$ cat src/rtl/array_pkg.sv
// array_pkg: shared defaults and state encoding for the flat-array operand
// loader, the flat-array adder and their benches.
package array_pkg;

    localparam int ELEM_W_DEF    = 3;
    localparam int NUM_ELEMS_DEF = 9;

    // Loader sequencing: fill A, fill B, then hold the pair for the adder.
    typedef enum logic [1:0] {
        LOAD_A  = 2'd0,
        LOAD_B  = 2'd1,
        PRESENT = 2'd2
    } loaderState_e;

    // Width of an element index counter; never less than one bit.
    function automatic int idxWidth(input int numElems);
        return (numElems > 1) ? $clog2(numElems) : 1;
    endfunction

endpackage

$ cat src/rtl/flat_array_packer.sv
// flat_array_packer: one operand register of NUM_ELEMS elements. A write
// replaces only the element selected by idx; all other elements keep their
// previous (possibly stale) contents.
module flat_array_packer
    import array_pkg::*;
#(
    parameter  int ELEM_W    = ELEM_W_DEF,
    parameter  int NUM_ELEMS = NUM_ELEMS_DEF,
    parameter  int IDX_W     = idxWidth(NUM_ELEMS),
    localparam int ARRAY_W   = ELEM_W * NUM_ELEMS
)
(
    input  logic               clk,
    input  logic               rst_n,
    input  logic               wr_en,
    input  logic [IDX_W-1:0]   idx,
    input  logic [ELEM_W-1:0]  data,
    output logic [ARRAY_W-1:0] flat_array
);

    // Per-element write enable decoded from idx.
    always_ff @(posedge clk or negedge rst_n) begin
        if (!rst_n) begin
            flat_array <= '0;
        end else if (wr_en) begin
            for (int i = 0; i < NUM_ELEMS; i++) begin
                if (idx == IDX_W'(i)) begin
                    flat_array[i*ELEM_W +: ELEM_W] <= data;
                end
            end
        end
    end

endmodule

$ cat src/rtl/array_operand_loader.sv
// array_operand_loader: gathers NUM_ELEMS serial elements into operand A,
// NUM_ELEMS more into operand B, then presents both flat arrays to the
// flat-array adder on a valid/ready output. Single-buffered: the input
// stream stalls while a complete pair waits to be taken.
// Optional feature macro: ARRAY_LOADER_LAST_CHECK_EN enables in_last framing
// checks with a sticky frame_err and a resync to LOAD_A on a mismatch.
module array_operand_loader
    import array_pkg::*;
#(
    parameter  int ELEM_W    = ELEM_W_DEF,
    parameter  int NUM_ELEMS = NUM_ELEMS_DEF,
    localparam int ARRAY_W   = ELEM_W * NUM_ELEMS
)
(
    input  logic               clk,
    input  logic               rst_n,
    input  logic               clear,
    input  logic               in_valid,
    output logic               in_ready,
    input  logic [ELEM_W-1:0]  in_data,
    input  logic               in_last,
    output logic               out_valid,
    input  logic               out_ready,
    output logic [ARRAY_W-1:0] flat_array1,
    output logic [ARRAY_W-1:0] flat_array2,
    output logic               frame_err
);

    localparam int IDX_W = idxWidth(NUM_ELEMS);
    localparam logic [IDX_W-1:0] LAST_IDX = IDX_W'(NUM_ELEMS - 1);

    localparam logic [1:0] ST_LOAD_A  = LOAD_A;
    localparam logic [1:0] ST_LOAD_B  = LOAD_B;
    localparam logic [1:0] ST_PRESENT = PRESENT;

    logic [1:0]       state;
    logic [1:0]       nextState;
    logic [IDX_W-1:0] idx;
    logic [IDX_W-1:0] nextIdx;
    logic             outValidQ;
    logic             xfer;
    logic             lastElem;
    logic             finalB;
    logic             lastErr;
    logic             wrA;
    logic             wrB;

    // Input readiness depends on state only; clear suppresses the transfer
    // so an element arriving together with clear is dropped.
    assign in_ready = (state != ST_PRESENT);
    assign xfer     = in_valid & in_ready & ~clear;
    assign lastElem = (idx == LAST_IDX);
    assign finalB   = (state == ST_LOAD_B) & lastElem;

    assign wrA = xfer & (state == ST_LOAD_A);
    assign wrB = xfer & (state == ST_LOAD_B);

`ifdef ARRAY_LOADER_LAST_CHECK_EN
    logic frameErrQ;

    // in_last must mark exactly the final B element; anything else is a
    // framing error that also forces a resync.
    assign lastErr = xfer & (in_last != finalB);

    // Sticky framing error, cleared only by reset or clear.
    always_ff @(posedge clk or negedge rst_n) begin
        if (!rst_n) begin
            frameErrQ <= 1'b0;
        end else if (clear) begin
            frameErrQ <= 1'b0;
        end else if (lastErr) begin
            frameErrQ <= 1'b1;
        end
    end

    assign frame_err = frameErrQ;
`else
    logic unusedLast;

    assign unusedLast = in_last;
    assign lastErr    = 1'b0;
    assign frame_err  = 1'b0;
`endif

    // Next-state and index decode; clear overrides everything, and a
    // consumed pair returns to LOAD_A whether or not clear is also high.
    always_comb begin
        nextState = state;
        nextIdx   = idx;
        if (clear) begin
            nextState = ST_LOAD_A;
            nextIdx   = '0;
        end else begin
            case (state)
                ST_LOAD_A, ST_LOAD_B: begin
                    if (xfer) begin
                        if (lastErr) begin
                            nextState = ST_LOAD_A;
                            nextIdx   = '0;
                        end else if (lastElem) begin
                            nextIdx   = '0;
                            nextState = (state == ST_LOAD_A) ? ST_LOAD_B : ST_PRESENT;
                        end else begin
                            nextIdx = idx + 1'b1;
                        end
                    end
                end
                ST_PRESENT: begin
                    if (out_ready) begin
                        nextState = ST_LOAD_A;
                    end
                end
                default: begin
                    nextState = ST_LOAD_A;
                    nextIdx   = '0;
                end
            endcase
        end
    end

    // State, index and registered out_valid (high exactly while in PRESENT).
    always_ff @(posedge clk or negedge rst_n) begin
        if (!rst_n) begin
            state     <= ST_LOAD_A;
            idx       <= '0;
            outValidQ <= 1'b0;
        end else begin
            state     <= nextState;
            idx       <= nextIdx;
            outValidQ <= (nextState == ST_PRESENT);
        end
    end

    assign out_valid = outValidQ;

    flat_array_packer #(
        .ELEM_W    (ELEM_W),
        .NUM_ELEMS (NUM_ELEMS),
        .IDX_W     (IDX_W)
    ) uPackerA (
        .clk        (clk),
        .rst_n      (rst_n),
        .wr_en      (wrA),
        .idx        (idx),
        .data       (in_data),
        .flat_array (flat_array1)
    );

    flat_array_packer #(
        .ELEM_W    (ELEM_W),
        .NUM_ELEMS (NUM_ELEMS),
        .IDX_W     (IDX_W)
    ) uPackerB (
        .clk        (clk),
        .rst_n      (rst_n),
        .wr_en      (wrB),
        .idx        (idx),
        .data       (in_data),
        .flat_array (flat_array2)
    );

endmodule
$ cat config.mk
export PLATFORM = asap7
export DESIGN_NAME = array_operand_loader
export DESIGN_NICKNAME = d
export VERILOG_FILES = /design/src/rtl/array_pkg.sv /design/src/rtl/flat_array_packer.sv /design/src/rtl/array_operand_loader.sv
export SDC_FILE = /design/constraint.sdc
export NUM_CORES = 1
export LEC_CHECK = 0
export BUFFER_PORTS_ARGS = -buffer_cell BUFx2_ASAP7_75t_R
export CORE_MARGIN = 2
export CORE_UTILIZATION = 50
export CORNER = TC
export DETAILED_ROUTE_END_ITERATION = 12
export GPL_TIMING_DRIVEN = 0
export PLACE_DENSITY = 0.83
export SETUP_SLACK_MARGIN = 40.0
export SLEW_MARGIN = 20
export SYNTH_ARGS = -nofsm -noshare
export SYNTH_HDL_FRONTEND = slang
export SYNTH_SLANG_ARGS = --single-unit
$ cat constraint.sdc
# times in ps, capacitances in fF
create_clock -name clk -period 319 [get_ports clk]
set_input_delay 31.9 -clock clk [delete_from_list [all_inputs] [get_ports clk]]
set_output_delay 31.9 -clock clk [all_outputs]
set_load 3 [all_outputs]
-- Yosys cells after proc, flatten, opt, wreduce, memory -nomap -nowiden
Cells that the tools add are included.
- bits in read-only memories: 0
- flip-flop bits (word level): 61
- output and inout port bits: 57
- bits in latches: 0
- memory bits (writable): 0
- logic and storage cells: 73
- input bits: 9
- memories: 0
- equality and inequality tests: 14
- reduce and logical (&&, ||, !) cells: 22
- shift operators: 0
- mux-type cells: 10
- magnitude comparators: 0
- bitwise gates (word level): 5
- multipliers: 0
- divide/modulo/power cells: 0
- add/subtract/negate cells: 1
- operator list (cell ; number):
    $reduce_and 2->1 ; 19
    $eq 4x3->1 const B ; 4
    $mux 4 ; 3
    $mux 2 ; 5
    $eq 4x2->1 const B ; 2
    $pmux 4 s2 ; 1
    $add 4x1->4 const B ; 1
    $and 1x1->1 ; 4
    $eq 2x2->1 const B ; 2
    $eq 4x1->1 const B ; 1
    $eq 4x4->1 const B ; 1
    $logic_not 4->1 ; 1
    $ne 2x2->1 const B ; 2
    $pmux 2 s2 ; 1
    $ne 3x3->1 const B ; 1
    $eq 2x1->1 const B ; 1
    $logic_not 2->1 ; 1
    $reduce_or 2->1 ; 1
    $not 1->1 ; 1

-- Logic depth before layout (Yosys ltp)
Gate-level depths: netlist (run 1).
- word-level depth: 7
- gate-level depth with buffers: 6

-- Cells and area by module
A second synthesis (run 1) with hierarchy kept.
- cell total of the unflattened synthesis: 310
- area total of the unflattened synthesis: 43.653 µm²
- modules (own cells, without submodules) (module ; area each (µm²) ; cells an instance ; instances):
    flat_array_packer ; 18.808 ; 131 ; 2
    array_operand_loader ; 6.036 ; 48 ; 1

-- Worst setup path after synthesis (run 1)
Ideal clock, no wire load.
- path kind: register to register
- from: register idx[2]
- to: register uPackerB.flat_array[18]
- period minus slack after synthesis: 242.0 ps
- arrival: 223.1 ps
- stages on the path, launching flop included: 5
- slack: 77.0 ps
- cell sequence: DFFASRHQNx1 > INVx1 > AND4x2 > AND4x1 > OA21x2
- longest elaborated chain between the ends: 2
- ends and longest elaborated chain (item ; line ; text):
    from (decl) ; array_operand_loader.sv:38 ; logic [IDX_W-1:0] idx;
    from (signal assigned) ; array_operand_loader.sv:129 ; idx <= nextIdx;
    $eq 4x3->1 ; flat_array_packer.sv:27 ; if (idx == IDX_W'(i)) begin
    $reduce_and 2->1 (no line) ; - ;
    to (signal, indexed assignment) ; flat_array_packer.sv:28 ; flat_array[i*ELEM_W +: ELEM_W] <= data;
    to (decl) ; flat_array_packer.sv:18 ; output logic [ARRAY_W-1:0] flat_array
No other way between the ends.
A chain may end at the register's enable or synchronous reset.

-- Worst setup path in the final report (run 1)
- from: register idx[2]
- to: register uPackerB.flat_array[20]
The elaborated chain is that of the path after synthesis.

==> flow_metrics.env, run 1 <==
export IMPL_rsz0062_at_grt="false"
export IMPL_worstHoldStart="in_data[0]"
export IMPL_die_h_um=13.4
export IMPL_drtIter0Drc=55
export IMPL_postSynthAreaPerCell_um2=0.140
export IMPL_setup_tns_ps=0
export IMPL_crit_path_end_kind="flip-flop"
export IMPL_reg2reg_from="idx[2]"
export IMPL_min_path_cells=3
export IMPL_min_to="uPackerA.flat_array[15]"
export IMPL_drv_cap=0
export IMPL_gr_usage_all_layers=0.0639
export IMPL_mostFrequentLayoutCells="80 x BUFx2, 61 x INVx1, 60 x DFFASRHQNx1, 60 x TIEHIx1, 47 x AND3x1"
export IMPL_cts_max_path_buffers=2
export IMPL_post_cts_setup_buffers=0
export IMPL_grt_max_degree=61
export IMPL_htreeDepth=3
export IMPL_ys_seq_elements=60
export IMPL_fin_skew_ps=5.60
export IMPL_cp_slowest_stage_delay_ps=88
export IMPL_fin_nets=462
export IMPL_slowest_stage="DFFASRHQNx1"
export IMPL_async_reset_ff_frac=1.00
export IMPL_cp_buffers_inverters=1
export IMPL_finalCritPeriodShare=0.849
export IMPL_pin_count=66
export IMPL_vias=3264
export IMPL_cp_top_family="simple AND/OR/NAND/NOR gates"
export IMPL_ant_nets=0
export IMPL_r2r_setup_slack_ps=48
export IMPL_setup_viol=0
export IMPL_seqCellArea_um2=22.7
export IMPL_crit_type="reg -> reg"
export IMPL_fmax_ghz=3.69
export IMPL_start_kind="flip-flop"
export IMPL_synth_top_area_cell="DFFASRHQNx1"
export IMPL_rr_worst_depth=4
export IMPL_synth_cell_types=33
export IMPL_required_ps=364
export IMPL_via_per_inst=6.22
export IMPL_r2r_end="uPackerB.flat_array[20]"
export IMPL_period_minus_slack_ps=271
export IMPL_slew_headroom=0.423
export IMPL_powerDensity_mw_per_mm2=7570
export IMPL_rows=34
export IMPL_numCtsBuffers=9
export IMPL_hold_viol_final=0
export IMPL_yosys_warnings=1
export IMPL_synth_main_ff_cell="DFFASRHQNx1"
export IMPL_diodes=0
export IMPL_drt_pre_antenna_iters=4
export IMPL_wl_um=925
export IMPL_hpwl_um=714
export IMPL_clk_pin_slew_ps=30
export IMPL_numClockSinks=60
export IMPL_die_area_um2=180
export IMPL_seq_area_frac_synth=0.513
export IMPL_cts_tree="built"
export IMPL_synth_area_um2=44.4
export IMPL_syn_to_final_growth_pct=24.2
export IMPL_core_area_um2=85.8
export IMPL_initial_utilization=0.517
export IMPL_crit_fanout=7
export IMPL_path_cells="INVx1 > AND4x2 > AND4x1 > OA21x2"
export IMPL_fill_cells=490
export IMPL_gr_total_overflow=0
export IMPL_grt_pass1_wl_um=1510
export IMPL_layout_commonest_cell="BUFx2"
export IMPL_synthTopCellsByArea="DFFASRHQNx1 51%, AND3x1 9.3%, INVx1 6.0%"
export IMPL_insertion_delay_ps=62
export IMPL_root_buffer="BUFx2"
export IMPL_multi_input_area_um2=16.5
export IMPL_vdd_drop_max_uv=2160
export IMPL_wire_per_inst_um=1.76
export IMPL_drv_slew=0
export IMPL_synthCells=317
export IMPL_worst_pin_slew_ps=185
export IMPL_port_buffers=63
export IMPL_synth_top_cell_area_share=0.513
export IMPL_die_w_um=13.4
export IMPL_cp_arrival_ps=316
export IMPL_hold_class="in -> reg"
export IMPL_grt_pass1_vias=3050
export IMPL_p_leak_nw=43.9
export IMPL_drc_errors=0
export IMPL_outcome="completed"
export IMPL_final_core_util=0.642
export IMPL_gp_congestion=0.558
export IMPL_drive_above_1_share=0.322
## through the flow
step / instances / hold WS, ps / total power [W] / setup WS, ps / cell area, µm²
2_1_floorplan: 376 / 10.7 / 0.000249 / 77.0 / 46.9
3_3_place_gp: 507 / 54.0 / 0.000282 / 59.5 / 53.5
3_5_place_dp: 507 / 56.6 / 0.000284 / 58.2 / 53.5
4_1_cts: 524 / 8.60 / 0.000419 / 52.8 / 55.0
5_1_grt: 525 / 4.08 / 0.000432 / 42.5 / 55.1
6_report: 525 / 9.09 / 0.000417 / 48.2 / 55.1
## layout make-up
type / count / share of cell area
tie cells: 61 / 0.0484
inverters: 65 / 0.0529
clock inverters: 1 / 0.00132
multi-input cells: 171 / 0.300
plain buffers: 19 / 0.0379
flip-flops and latches: 60 / 0.413
clock buffers: 14 / 0.0228
well taps: 68 / 0.0360
repair buffers: 66 / 0.0876
## cell usage after synthesis (5+ instances only)
library cell	count
NAND2x1	21
OR4x1	7
AO21x2	20
BUFx3	6
AOI21x1	5
AO21x1	28
INVx1	61
OR3x1	5
NOR2x1	6
AND3x1	47
DFFASRHQNx1	60
OA21x2	7
## report_power, final
| part | switching [W] | internal [W] |
|---|---|---|
| logic | 0.0000652 | 0.0000406 |
| clock network | 0.0000767 | 0.0000619 |
| registers | 0.00000670 | 0.000166 |
## routing by layer
layer	wire [µm]	part of all wire	track usage
M2	333	0.36	0.136
M3	449	0.49	0.126
M4	97	0.10	0.0261
M5	41	0.044	0.0247
M6	3	0.0032	0
M7	0	0	0
## worst max path at each step
stage,slack (ps),from,cells after the start,endpoint
global placement,59,idx[2],4,uPackerB.flat_array[17]
finish,48,idx[2],4,uPackerB.flat_array[20]
global route,43,idx[2],4,uPackerB.flat_array[20]
floorplan,77,idx[2],4,uPackerB.flat_array[18]
CTS,53,idx[2],4,uPackerB.flat_array[20]
detailed placement,58,idx[2],4,uPackerB.flat_array[15]
## cell families after synthesis
group | Yosys count | synth area share
AOI/OAI and AO/OA | 63 | 0.138
other | 2 | 0.00197
and+or+nand+nor | 108 | 0.234
DFF | 60 | 0.513
buffers and inverters | 84 | 0.113
## state kept, by name (all words and copies together) (netlist names)
name,count
state,1
out_valid,1
uPackerB.flat_array,27
uPackerA.flat_array,27
idx,4
## worst min-delay path, stage by stage
cell    delay [ps]
BUFx2           22
AND3x1          18
AO21x1          17
## what timing repair did
item	in CTS	in global routing
gates resized for setup	0	0
hold endpoints to repair	1	6
hold buffers	2	1
Power figures use the tool's default switching activity.
==> run 2: changes to the inputs <==
==> constraint.sdc (replaced) <==
# times in ps, capacitances in fF
create_clock -name clk -period 260 [get_ports clk]
set_input_delay 26 -clock clk [delete_from_list [all_inputs] [get_ports clk]]
set_output_delay 26 -clock clk [all_outputs]
set_load 3 [all_outputs]
==> run 2 against run 1 <==
Sequential share of layout area fell by 3.3 points. Global-route usage up 0.35 points. Sequential power increased by 23%. Clock-buffer cell count unchanged. Wire length grew 10%. Sequential cell count stayed put. Combinational power up 33%. Non-clock buffer count increased by 31. Utilization rose by 5.5 points. Die area did not move. Worst setup slack worse by 32 ps. Clock skew shrank 0.58 ps. Critical endpoint is now uPackerB.flat_array[2].
==> flow_metrics.env, run 2 (synthesis results as in run 1) <==
export IMPL_grt_pass1_wl_um=1600
export IMPL_fin_hold_ws_ps=4.54
export IMPL_fin_ws_ps=16.6
export IMPL_drive_above_1_share=0.384
export IMPL_die_w_um=13.4
export IMPL_vdd_drop_max_uv=3300
export IMPL_syn_to_final_growth_pct=34.8
export IMPL_diodes=0
export IMPL_grt_max_degree=61
export IMPL_period_minus_slack_ps=243
export IMPL_drtIter0Drc=92
export IMPL_slew_headroom=0.796
export IMPL_numCtsBuffers=9
export IMPL_htreeDepth=3
export IMPL_gp_congestion=0.565
export IMPL_rsz0062_at_grt="true"
export IMPL_die_h_um=13.4
export IMPL_crit_path_end_kind="flip-flop"
export IMPL_cp_arrival_ps=290
export IMPL_layout_commonest_cell="BUFx2"
export IMPL_initial_utilization=0.517
export IMPL_required_ps=307
export IMPL_cts_max_path_buffers=2
export IMPL_hold_class="in -> async"
export IMPL_gr_total_overflow=0
export IMPL_drc_errors=0
export IMPL_cp_depth=5
export IMPL_fin_nets=493
export IMPL_rows=34
export IMPL_fmax_ghz=4.11
export IMPL_outcome="completed"
export IMPL_cp_top_family="flip-flops"
export IMPL_dr_wl_m4_um=129
export IMPL_pin_count=66
export IMPL_cp_buffers_inverters=2
export IMPL_clk_pin_slew_ps=33
export IMPL_crit_type="reg -> reg"
export IMPL_powerDensity_mw_per_mm2=9120
export IMPL_fin_skew_ps=5.01
export IMPL_finalCritPeriodShare=0.936
export IMPL_critPathLaunch="state[0]"
export IMPL_reg2reg_from="state[0]"
export IMPL_slowest_stage="DFFASRHQNx1"
export IMPL_cts_tree="built"
export IMPL_insertion_delay_ps=61
export IMPL_reg_largest_list="uPackerA.flat_array x27, uPackerB.flat_array x27, idx x4"
export IMPL_p_leak_nw=54.3
export IMPL_drv_cap=0
export IMPL_wl_um=1020
export IMPL_total_power_w=0.000545
export IMPL_dr_wl_m3_um=513
export IMPL_setup_tns_ps=0
export IMPL_gr_usage_all_layers=0.0674
export IMPL_worst_pin_slew_ps=65.3
export IMPL_m2Wirelength_um=331
export IMPL_hpwl_um=715
export IMPL_port_buffers=63
export IMPL_root_buffer="BUFx2"
export IMPL_numClockSinks=60
export IMPL_rr_worst_depth=5
export IMPL_crit_fanout=6
export IMPL_setup_viol=0
export IMPL_path_cells="INVx3 > AND5x2 > BUFx6f > AND3x1 > AO21x2"
export IMPL_grt_pass1_vias=3235
export IMPL_mostFrequentLayoutCells="80 x BUFx2, 60 x DFFASRHQNx1, 60 x TIEHIx1"
export IMPL_cp_slowest_stage_delay_ps=85
export IMPL_vias=3510
export IMPL_via_per_inst=6.30
export IMPL_start_kind="flip-flop"
export IMPL_core_area_um2=85.8
export IMPL_drv_slew=0
export IMPL_wire_per_inst_um=1.83
export IMPL_die_area_um2=180
export IMPL_hold_viol_final=0
export IMPL_ant_nets=0
export IMPL_pre_cts_ws_ps=5.62
export IMPL_drt_pre_antenna_iters=4
run 2: cell types whose count changed in the layout (fill, tap and decap cells not counted), sizes merged:
cell,delta
INV,+1
BUF,+31
run 2: report_power, final:
part | internal, W | switching [W]
Sequential | 0.000203 | 0.00000758
Clock | 0.0000933 | 0.000100
Combinational | 0.0000574 | 0.0000838
Total | 0.000354 | 0.000192
run 2: final cells by class:
class / instances / area [µm²]
clock buffer: 14 / 1.41
clock inverter: 2 / 0.160
timing repair buffer: 97 / 8.40
fill: 404 / 25.9
multi-input combinational: 171 / 17.0
tie: 61 / 2.67
inverter: 65 / 3.02
tap: 68 / 1.98
sequential: 60 / 22.7
buffer: 19 / 2.43
run 2: stage by stage:
stage | util | std cells | cell area (µm²)
4_1_cts | 0.683 | 550 | 58.6
3_3_place_gp | 0.628 | 507 | 53.9
6_report | 0.698 | 557 | 59.8
2_1_floorplan | - | 376 | 47.3
5_1_grt | 0.698 | 557 | 59.8
3_5_place_dp | 0.628 | 507 | 53.9
run 2: path summary, 6_finish.rpt:
kind | slack, ps | end
max in group asynchronous | 196 | uPackerB.flat_array[5]
min | 5 | uPackerA.flat_array[12]
max | 17 | uPackerB.flat_array[2]
max reg2reg | 17 | uPackerB.flat_array[2]
min reg2reg | 55 | uPackerA.flat_array[12]
min in group clk | 8 | uPackerA.flat_array[7]
run 2: repair_timing:
item                                   CTS  global route
hold buffers                             4             3
gates resized for setup                 24             6
setup buffers                           21             2
pin swaps                               18            17
setup endpoints to repair               59            59
gates cloned                             2             0
endpoints found under the hold margin    1            15
run 2: tightest hold or removal path, delay by kind of cell:
family                 cells  cell delay [ps]
buffers and inverters      4               74
run 2: routing by layer:
layer | track usage | vias up | share of wire
M7 | 0 | - | 0
M2 | 0.138 | 1880 | 0.33
M4 | 0.0250 | 53 | 0.13
M6 | 0 | 0 | 0
M5 | 0.0220 | 0 | 0.042
M3 | 0.143 | 275 | 0.50
M1 | - | 1302 | -
==> run 3: changes to the inputs <==
==> constraint.sdc (replaced) <==
# times in ps, capacitances in fF
create_clock -name clk -period 260 [get_ports clk]
set_input_delay 13 -clock clk [delete_from_list [all_inputs] [get_ports clk]]
set_output_delay 13 -clock clk [all_outputs]
set_load 3 [all_outputs]
==> run 3 against run 2 <==
First-iteration DRC count down 9.8%. Worst hold slack worse by 0.17 ps. Register-to-register slack got worse by 3 ps. Cell area rose by 1.6%. Sequential cell count stayed put. Sequential share of layout area fell by 0.61 points. Utilization grew 1.1 points. Clock-buffer cell count is the same. Die area is the same. Worst setup slack got worse by 2.6 ps. Global-route usage grew 0.32 points. Sequential power about the same. Largest cell class unchanged. Highest routed layer unchanged.
==> flow_metrics.env, run 3 (synthesis results as in run 1) <==
export IMPL_gr_usage_all_layers=0.0706
export IMPL_cp_buffers_inverters=2
export IMPL_gr_total_overflow=0
export IMPL_vdd_drop_max_uv=3470
export IMPL_powerDensity_mw_per_mm2=9100
export IMPL_rows=34
export IMPL_hpwl_um=715
export IMPL_period_minus_slack_ps=246
export IMPL_cts_tree="built"
export IMPL_worst_pin_slew_ps=131
export IMPL_seqCellArea_um2=22.7
export IMPL_finalCritPeriodShare=0.946
export IMPL_cp_slowest_stage_delay_ps=84
export IMPL_grt_pass1_wl_um=1670
export IMPL_p_sw_w=0.000195
export IMPL_fill_cells=399
export IMPL_drv_cap=0
export IMPL_via_per_inst=6.30
export IMPL_setup_tns_ps=0
export IMPL_cp_top_family="flip-flops"
export IMPL_fmax_ghz=4.07
export IMPL_hold_viol_final=0
export IMPL_fin_nets=502
export IMPL_power_frac_clock=0.352
export IMPL_grt_max_degree=61
export IMPL_fin_skew_ps=5.28
export IMPL_power_frac_comb=0.268
export IMPL_cp_arrival_ps=292
export IMPL_fin_hold_ws_ps=4.38
export IMPL_placed_cells=507
export IMPL_start_kind="flip-flop"
export IMPL_required_ps=306
export IMPL_diodes=0
export IMPL_mostFrequentLayoutCells="85 x BUFx2, 60 x DFFASRHQNx1, 60 x TIEHIx1"
export IMPL_core_area_um2=85.8
export IMPL_slew_headroom=0.592
export IMPL_place_area_um2=53.9
export IMPL_layout_commonest_cell="BUFx2"
export IMPL_cp_common_cell="BUFx3"
export IMPL_outcome="completed"
export IMPL_intPower_w=0.000358
export IMPL_root_buffer="BUFx2"
export IMPL_die_h_um=13.4
export IMPL_initial_utilization=0.517
export IMPL_wl_um=1060
export IMPL_gp_congestion=0.565
export IMPL_drv_slew=0
export IMPL_numCtsBuffers=9
export IMPL_die_area_um2=180
export IMPL_cts_max_path_buffers=2
export IMPL_multi_input_area_um2=17.2
export IMPL_drc_errors=0
export IMPL_final_core_util=0.709
export IMPL_setup_viol=0
export IMPL_clk_pin_slew_ps=31
export IMPL_htreeDepth=3
export IMPL_p_leak_nw=55.8
export IMPL_switching_share=0.352
export IMPL_syn_to_final_growth_pct=37.0
export IMPL_ant_nets=0
export IMPL_numClockSinks=60
export IMPL_port_buffers=63
export IMPL_crit_fanout=6
export IMPL_rsz0062_at_grt="true"
export IMPL_die_w_um=13.4
export IMPL_vias=3568
export IMPL_hold_class="in -> async"
export IMPL_path_cells="BUFx3 > NAND2x2 > OR5x1 > BUFx3 > NOR2x1 > AO21x2"
export IMPL_wire_per_inst_um=1.88
export IMPL_crit_type="reg -> reg"
export IMPL_insertion_delay_ps=62
export IMPL_slowest_stage="DFFASRHQNx1"
export IMPL_drtIter0Drc=83
export IMPL_power_frac_seq=0.381
export IMPL_final_cells=566
export IMPL_drive_above_1_share=0.400
export IMPL_pin_count=66
export IMPL_reg_largest_list="uPackerA.flat_array x27, uPackerB.flat_array x27, idx x4"
export IMPL_grt_pass1_vias=3292
export IMPL_postLayoutCellArea_um2=60.8
export IMPL_crit_path_end_kind="flip-flop"
export IMPL_drt_pre_antenna_iters=4
run 3: changes by cell type in the layout (fill, tap and decap cells not counted), sizes merged:
cell,delta
BUF,+9
run 3: final cells by class:
| class | count | share of cell area |
|---|---|---|
| plain buffers | 19 | 0.0420 |
| clock inverters | 2 | 0.00264 |
| clock buffers | 14 | 0.0233 |
| tie cells | 61 | 0.0439 |
| multi-input cells | 171 | 0.283 |
| repair buffers | 106 | 0.148 |
| well taps | 68 | 0.0326 |
| inverters | 65 | 0.0501 |
| flip-flops and latches | 60 | 0.374 |
run 3: stage by stage:
step	setup WS, ps	total power (W)
after floorplan	22.8	0.000306
after global placement	6.19	0.000347
after CTS	20.2	0.000551
after detailed placement	5.62	0.000349
after global routing	10.1	0.000571
final	14.0	0.000553
run 3: worst reg2reg max path: stages, from the launching register on:
cell and delay [ps]:
DFFASRHQNx1 84, BUFx3 34, NAND2x2 10, OR5x1 46, BUFx3 26, NOR2x1 12
AO21x2 17
run 3: path summary, 6_finish.rpt:
path                                    startpoint                      end  slack (ps)  depth (start not counted)
min in group clk                          in_valid                 state[0]           7                          4
hold / removal                               rst_n  uPackerA.flat_array[23]           4                          4
setup reg to reg                            idx[3]  uPackerA.flat_array[10]          14                          6
hold reg to reg            uPackerA.flat_array[12]  uPackerA.flat_array[12]          56                          1
max in group asynchronous                    rst_n   uPackerA.flat_array[4]         149                          5
setup / recovery                            idx[3]  uPackerA.flat_array[10]          14                          6
run 3: per-layer routing:
metal	global-route usage	routed length, µm
M6	0	0
M4	0.0263	133
M7	0	0
M5	0.0211	42
M3	0.149	548
M2	0.147	340
run 3: power by group through the flow:
stage               sequential, W  clock, W  combinational (W)
floorplan                0.000217         0          0.0000894
global placement         0.000217         0           0.000130
detailed placement       0.000218         0           0.000131
CTS                      0.000211  0.000195           0.000145
global route             0.000212  0.000204           0.000155
finish                   0.000211  0.000195           0.000148
run 3: what timing repair did:
| item | in CTS | in global routing |
|---|---|---|
| gates resized for setup | 34 | 9 |
| hold buffers | 9 | 4 |
| gates cloned | 5 | 0 |
| pin swaps | 27 | 12 |
| setup endpoints to repair | 59 | 61 |
| setup buffers | 22 | 3 |
| hold endpoints to repair | 11 | 60 |
